`src/rtl/hls_run_seq_pkg.sv`:
```
// Shared types for the HLS run sequencer: FSM state encoding, result status
// codes and the default-width result record.
package hls_run_seq_pkg;

    typedef enum logic [2:0] {
        ST_IDLE   = 3'd0,
        ST_DRST   = 3'd1,
        ST_LAUNCH = 3'd2,
        ST_WAIT   = 3'd3,
        ST_REPORT = 3'd4
    } state_t;

    typedef logic [1:0] status_t;

    localparam status_t STATUS_PASS    = 2'b01;
    localparam status_t STATUS_TIMEOUT = 2'b10;

    // Cycle-field width of the result record at the default CNT_W.
    localparam int RESULT_CNT_W = 32;

    // One result word as it leaves the FIFO: {status, cycles}.
    typedef struct packed {
        status_t                 status;
        logic [RESULT_CNT_W-1:0] cycles;
    } run_result_t;

endpackage

```
`src/rtl/hls_run_seq_fifo.sv`:
```
// First-word-fall-through result FIFO. Depth must be a power of two so the
// pointers wrap for free. A push into a full FIFO is accepted only when a pop
// happens in the same cycle, so nothing is ever overwritten or dropped.
module hls_run_seq_fifo #(
    parameter int WIDTH = 34,
    parameter int DEPTH = 8
) (
    input  logic             clock,
    input  logic             reset,
    input  logic             push,
    input  logic [WIDTH-1:0] push_data,
    input  logic             pop,
    output logic [WIDTH-1:0] pop_data,
    output logic             empty,
    output logic             full
);

    localparam int AW = (DEPTH > 1) ? $clog2(DEPTH) : 1;

    logic [WIDTH-1:0] mem [DEPTH];
    logic [AW-1:0]    wr_ptr_q;
    logic [AW-1:0]    rd_ptr_q;
    logic [AW:0]      count_q;
    logic             do_push;
    logic             do_pop;

    assign empty    = (count_q == '0);
    assign full     = (count_q == (AW+1)'(DEPTH));
    assign do_pop   = pop && !empty;
    assign do_push  = push && (!full || do_pop);
    assign pop_data = mem[rd_ptr_q];

    // Pointer and occupancy bookkeeping; reset empties the FIFO.
    always_ff @(posedge clock) begin
        if (!reset) begin
            wr_ptr_q <= '0;
            rd_ptr_q <= '0;
            count_q  <= '0;
        end else begin
            if (do_push) wr_ptr_q <= wr_ptr_q + 1'b1;
            if (do_pop)  rd_ptr_q <= rd_ptr_q + 1'b1;
            case ({do_push, do_pop})
                2'b10:   count_q <= count_q + 1'b1;
                2'b01:   count_q <= count_q - 1'b1;
                default: count_q <= count_q;
            endcase
        end
    end

    // Storage array, written on accepted pushes only.
    always_ff @(posedge clock) begin
        if (do_push) mem[wr_ptr_q] <= push_data;
    end

endmodule

```
`src/rtl/hls_run_sequencer.sv`:
```
// Batch sequencer for an HLS accelerator: resets, starts and times each run,
// and queues one {status, cycles} result per run in a FWFT FIFO.
// Optional feature macro: HLS_RUN_SEQ_STATS_EN adds stat_min/stat_max/stat_fail.
//
// Handshakes: a transfer happens on a rising clock edge where valid and ready
// are both high; valid does not wait for ready, and ready may depend on state.
module hls_run_sequencer
    import hls_run_seq_pkg::*;
#(
    parameter int CNT_W     = 32,
    parameter int RUNS_W    = 8,
    parameter int RES_DEPTH = 8
) (
    input  logic              clock,
    input  logic              reset,
    input  logic              cfg_valid,
    output logic              cfg_ready,
    input  logic [RUNS_W-1:0] cfg_runs,
    input  logic [CNT_W-1:0]  cfg_timeout,
    output logic              dut_reset,
    output logic              dut_start,
    input  logic              dut_done,
    output logic              res_valid,
    input  logic              res_ready,
    output logic [CNT_W+1:0]  res_data,
    output logic              busy,
    output logic              batch_done
`ifdef HLS_RUN_SEQ_STATS_EN
    ,
    output logic [CNT_W-1:0]  stat_min,
    output logic [CNT_W-1:0]  stat_max,
    output logic [RUNS_W-1:0] stat_fail
`endif
);

    localparam int RES_W = CNT_W + 2;

    state_t            state_q;
    state_t            state_d;
    logic              drst_cnt_q;
    logic [RUNS_W-1:0] runs_left_q;
    logic [CNT_W-1:0]  timeout_q;
    logic [CNT_W-1:0]  counter_q;
    logic [CNT_W-1:0]  counter_inc;
    status_t           res_status_q;
    logic [CNT_W-1:0]  res_cycles_q;
    logic              batch_done_q;

    logic              accept;
    logic              zero_batch;
    logic              capture;
    logic              capture_pass;
    logic [CNT_W-1:0]  capture_cycles;
    logic              batch_end;

    logic              fifo_push;
    logic              fifo_pop;
    logic              fifo_empty;
    logic              fifo_full;
    logic [RES_W-1:0]  fifo_dout;

    // Saturating increment: the counter sticks at all-ones instead of wrapping.
    assign counter_inc = (counter_q == '1) ? counter_q : counter_q + 1'b1;

    // Outputs are forced inactive while reset is held low.
    assign cfg_ready  = reset && (state_q == ST_IDLE);
    assign busy       = reset && (state_q != ST_IDLE);
    assign dut_start  = reset && (state_q == ST_LAUNCH);
    assign dut_reset  = reset && (state_q != ST_DRST);
    assign res_valid  = reset && !fifo_empty;
    assign batch_done = reset && batch_done_q;
    assign res_data   = fifo_dout;
    assign fifo_pop   = res_valid && res_ready;

    // State register.
    always_ff @(posedge clock) begin
        if (!reset) state_q <= ST_IDLE;
        else        state_q <= state_d;
    end

    // Next-state and control decode.
    always_comb begin
        state_d        = state_q;
        accept         = 1'b0;
        zero_batch     = 1'b0;
        capture        = 1'b0;
        capture_pass   = 1'b0;
        capture_cycles = '0;
        fifo_push      = 1'b0;
        batch_end      = 1'b0;
        case (state_q)
            ST_IDLE: begin
                if (cfg_valid) begin
                    if (cfg_runs != '0) begin
                        accept  = 1'b1;
                        state_d = ST_DRST;
                    end else begin
                        zero_batch = 1'b1;
                    end
                end
            end
            ST_DRST: begin
                if (drst_cnt_q) state_d = ST_LAUNCH;
            end
            ST_LAUNCH: begin
                if (dut_done) begin
                    capture        = 1'b1;
                    capture_pass   = 1'b1;
                    capture_cycles = CNT_W'(1);
                    state_d        = ST_REPORT;
                end else begin
                    state_d = ST_WAIT;
                end
            end
            ST_WAIT: begin
                // Completion wins over a coincident timeout.
                if (dut_done) begin
                    capture        = 1'b1;
                    capture_pass   = 1'b1;
                    capture_cycles = counter_inc;
                    state_d        = ST_REPORT;
                end else if (counter_q == timeout_q) begin
                    capture        = 1'b1;
                    capture_cycles = timeout_q;
                    state_d        = ST_REPORT;
                end
            end
            ST_REPORT: begin
                if (!fifo_full || fifo_pop) begin
                    fifo_push = 1'b1;
                    if (runs_left_q == RUNS_W'(1)) begin
                        batch_end = 1'b1;
                        state_d   = ST_IDLE;
                    end else if (res_status_q == STATUS_TIMEOUT) begin
                        state_d = ST_DRST;
                    end else begin
                        state_d = ST_LAUNCH;
                    end
                end
            end
            default: state_d = ST_IDLE;
        endcase
    end

    // Batch configuration, run counter, captured result and done pulse.
    always_ff @(posedge clock) begin
        if (!reset) begin
            drst_cnt_q   <= 1'b0;
            runs_left_q  <= '0;
            timeout_q    <= '0;
            counter_q    <= '0;
            res_status_q <= '0;
            res_cycles_q <= '0;
            batch_done_q <= 1'b0;
        end else begin
            batch_done_q <= zero_batch || batch_end;
            drst_cnt_q   <= (state_q == ST_DRST) ? ~drst_cnt_q : 1'b0;
            if (accept) begin
                runs_left_q <= cfg_runs;
                timeout_q   <= cfg_timeout;
            end else if (fifo_push) begin
                runs_left_q <= runs_left_q - 1'b1;
            end
            if (state_q == ST_LAUNCH)    counter_q <= CNT_W'(1);
            else if (state_q == ST_WAIT) counter_q <= counter_inc;
            if (capture) begin
                res_status_q <= capture_pass ? STATUS_PASS : STATUS_TIMEOUT;
                res_cycles_q <= capture_cycles;
            end
        end
    end

`ifdef HLS_RUN_SEQ_STATS_EN
    // Per-batch statistics, updated as each result is queued.
    always_ff @(posedge clock) begin
        if (!reset || accept) begin
            stat_min  <= '1;
            stat_max  <= '0;
            stat_fail <= '0;
        end else if (fifo_push) begin
            if (res_status_q == STATUS_PASS) begin
                if (res_cycles_q < stat_min) stat_min <= res_cycles_q;
                if (res_cycles_q > stat_max) stat_max <= res_cycles_q;
            end else if (stat_fail != '1) begin
                stat_fail <= stat_fail + 1'b1;
            end
        end
    end
`endif

    hls_run_seq_fifo #(
        .WIDTH (RES_W),
        .DEPTH (RES_DEPTH)
    ) u_fifo (
        .clock     (clock),
        .reset     (reset),
        .push      (fifo_push),
        .push_data ({res_status_q, res_cycles_q}),
        .pop       (fifo_pop),
        .pop_data  (fifo_dout),
        .empty     (fifo_empty),
        .full      (fifo_full)
    );

endmodule

```
`config.mk`:
```
export PLATFORM = asap7
export DESIGN_NAME = hls_run_sequencer
export DESIGN_NICKNAME = d
export VERILOG_FILES = /design/src/rtl/hls_run_seq_pkg.sv /design/src/rtl/hls_run_seq_fifo.sv /design/src/rtl/hls_run_sequencer.sv
export SDC_FILE = /design/constraint.sdc
export NUM_CORES = 1
export LEC_CHECK = 0
export BUFFER_PORTS_ARGS = -buffer_cell BUFx2_ASAP7_75t_R
export CAP_MARGIN = 25
export CORE_MARGIN = 1
export CORE_UTILIZATION = 40
export CORNER = BC
export DETAILED_ROUTE_END_ITERATION = 6
export PLACE_DENSITY_LB_ADDON = 0.15
export SYNTH_ARGS = -nofsm -noshare
export SYNTH_HDL_FRONTEND = slang
export SYNTH_HIERARCHICAL = 1
export SYNTH_MINIMUM_KEEP_SIZE = 0
export SYNTH_SLANG_ARGS = --single-unit
```
`constraint.sdc`:
```
# times in ps, capacitances in fF
create_clock -name clock -period 910 [get_ports clock]
set_input_delay 91 -clock clock [delete_from_list [all_inputs] [get_ports clock]]
set_output_delay 91 -clock clock [all_outputs]
set_load 1 [all_outputs]
```
==> flow_metrics.env <==
export IMPL_rsz0062_at_grt="no"
export IMPL_die_w_um=29.1
export IMPL_slew_violations=0
export IMPL_netlist_area_leader_share_pct=39.3
export IMPL_grt_overflow_total=0
export IMPL_initial_core_util_pct=40.2
export IMPL_arrival_ps=431
export IMPL_power_density_nw_per_um2=6750
export IMPL_syn_nets=2344
export IMPL_clk_latency_ps=72
export IMPL_fin_nets=2272
export IMPL_final_antenna_net_count=0
export IMPL_cpMaxStageDelayCell="DFFHQNx3"
export IMPL_firstDrtPassIters=5
export IMPL_place_gp_congestion=0.559
export IMPL_post_drt_wl_per_cell_um=2.72
export IMPL_routed_wl_um=6780
export IMPL_cpPeakStageDelay_ps=93
export IMPL_max_freq_mhz=1910
export IMPL_io_pins=85
export IMPL_cts_htree_levels=1
export IMPL_vias=19947
export IMPL_hold_path_class="reg2reg"
export IMPL_synth_top_cells_by_area="DFFHQNx1 39%, AO21x1 8.3%, AOI21x1 6.0%"
export IMPL_min_period_ps=522
export IMPL_cts_sinks=396
export IMPL_critical_path_class="reg2out"
export IMPL_stdcell_count=2492
export IMPL_start_kind="flop"
export IMPL_die_area_um2=847
export IMPL_async_reset_ff_share_pct=0
export IMPL_path_max_fanout=89
export IMPL_worstHoldStart="res_cycles_q[22]"
export IMPL_place_inst=2453
export IMPL_slew_headroom_pct=15.3
export IMPL_cap_violations=0
export IMPL_clockBufferDepth=3
export IMPL_synth_most_common_cell="DFFHQNx1"
export IMPL_required_ps=819
export IMPL_period_share_pct=57.4
export IMPL_drc=0
export IMPL_ys_top_cells_by_count="396 x DFFHQNx1, 278 x AO21x1, 251 x INVx1"
export IMPL_hold_path_depth=1
export IMPL_rows=100
export IMPL_post_drt_via_cell_ratio=8.00
export IMPL_multiInputGateArea_um2=149
export IMPL_internal_power_uw=1380
export IMPL_io_buffers=84
export IMPL_finalHoldViolCount=0
export IMPL_cts_made_buffers=22
export IMPL_seqPwrFrac_pct=44.5
export IMPL_dpl_cell_area_um2=292
export IMPL_synth_top_area_cell="DFFHQNx1"
export IMPL_switching_share_pct=32.0
export IMPL_die_height_um=29.1
export IMPL_netlist_instances=2298
export IMPL_finClkSkew_ps=6.90
export IMPL_final_seq_area_um2=116
export IMPL_synth_avg_cell_area_um2=0.128
export IMPL_drive_gt1_share_pct=26.0
export IMPL_tns_ps=0
export IMPL_r2r_cells=7
export IMPL_grtUsageTotal_pct=9.22
export IMPL_rr_startpoint="state_q[0]"
export IMPL_crit_path_end_kind="primary output"
export IMPL_post_cts_setup_buffers=0
export IMPL_grt_pass1_vias=17754
export IMPL_utilization_pct=41.2
export IMPL_status="complete, no violations"
export IMPL_p_leak_uw=0.210
export IMPL_fill_cells=3637
export IMPL_dp_hpwl_um=4250
export IMPL_ys_seq_elements=396
export IMPL_ys_flop_type="DFFHQNx1"
export IMPL_clkPwrFrac_pct=25.0
export IMPL_p_comb_share_pct=30.5
export IMPL_area_delta_synth_final_pct=2.42
export IMPL_grt_max_degree=124
export IMPL_synthesis_area_um2=294
export IMPL_peakVddDrop_mv=2.60
export IMPL_stdcell_area_um2=301
export IMPL_setup_viol=0
export IMPL_path_clk_slew_ps=15
export IMPL_synthDistinctLibCells=45
export IMPL_antenna_cells=0
export IMPL_cts_tree="done"
export IMPL_root_buffer="BUFx8"
export IMPL_ctsResizeCount=0
export IMPL_hold_ws_ps=36.5
export IMPL_path_cells="BUFx6f, OA211x2, OR3x1, OA21x2, BUFx2"
export IMPL_core_area_um2=730
export IMPL_ys_seq_area_share_pct=39.3
export IMPL_switchingPower_uw=651
export IMPL_grt_pass1_wl_um=10100
export IMPL_tightest_slew_ps=271
export IMPL_cts_hold_fix_buffers=0
export IMPL_synth_warnings=33
export IMPL_drt_iter0_drc=399
-- flip-flops by register name, summed over array words and instances, names as in the netlist, named ones only --
signal / cells
batch_done_q: 1
counter_q: 32
drst_cnt_q: 1
res_cycles_q: 32
res_status_q: 2
runs_left_q: 8
state_q: 3
timeout_q: 32
u_fifo/count_q: 4
u_fifo/mem: 272
u_fifo/rd_ptr_q: 3
u_fifo/wr_ptr_q: 3
-- path summary, 6_finish.rpt --
check | to | slack, ps
setup / recovery | res_data[24] | 388
hold / removal | res_cycles_q[22] | 37
setup reg to reg | u_fifo/mem[7][4] | 408
hold reg to reg | res_cycles_q[22] | 37
-- cell usage in the layout (no fill, tap or decap), drive strengths merged, types with 9 or more instances in the layout --
master	instances
DFFHQN	396
AO21	376
INV	259
NAND2	155
AOI21	151
OA211	147
BUF	136
AND3	130
NOR2	89
OA21	72
OR3	59
AO32	44
AND2	43
XOR2	35
OAI22	33
OR4	28
OR2	14
OAI21	13
NOR3	11
AND4	9
-- stage by stage --
stage                     power, uW  setup slack, ps
final                          2030              388
after detailed placement       1550              430
after floorplan                1490              563
after CTS                      2040              428
after global placement         1550              433
after global routing           2090              388
-- cells by family (layout without fill, tap and decap cells) --
| family | Yosys count | in the layout | synth area share [%] |
|---|---|---|---|
| AOI/OAI and AO/OA | 855 | 855 | 31.1 |
| and+or+nand+nor | 551 | 551 | 17.2 |
| buffers and inverters | 452 | 395 | 9.99 |
| DFF | 396 | 396 | 39.3 |
| xor gates and xnor gates | 43 | 43 | 2.35 |
| adders and majority gates | 1 | 1 | 0.0695 |
-- power by group through the flow --
stage / combinational (uW) / sequential [uW] / clock [uW]
finish: 619 / 904 / 507
global route: 650 / 909 / 532
detailed placement: 621 / 929 / 0
CTS: 623 / 906 / 513
floorplan: 586 / 906 / 0
global placement: 618 / 928 / 0
-- worst max-delay path: cells and delay by family (launching register included) --
family,cells,cell delay [ps]
and+or+nand+nor,1,22
DFF,1,93
buffers and inverters,2,59
AOI/OAI and AO/OA,2,76
-- per-layer routing --
layer	track usage (%)	vias to the layer above	wire [um]	part of all wire, %
M6	0	0	0	0
M5	1.30	0	134	2.0
M1	-	7761	-	-
M2	22.4	11248	2860	42
M4	1.59	101	425	6.3
M7	0	-	0	0
M3	19.3	837	3360	50
-- final cells by class --
type / count / area share [%]
clock buffer: 31 / 2.77
clock inverter: 8 / 0.233
inverter: 251 / 3.66
multi-input combinational: 1450 / 49.5
sequential: 396 / 38.4
tap: 251 / 2.43
timing repair buffer: 105 / 2.98
Power figures use the tool's default switching activity.
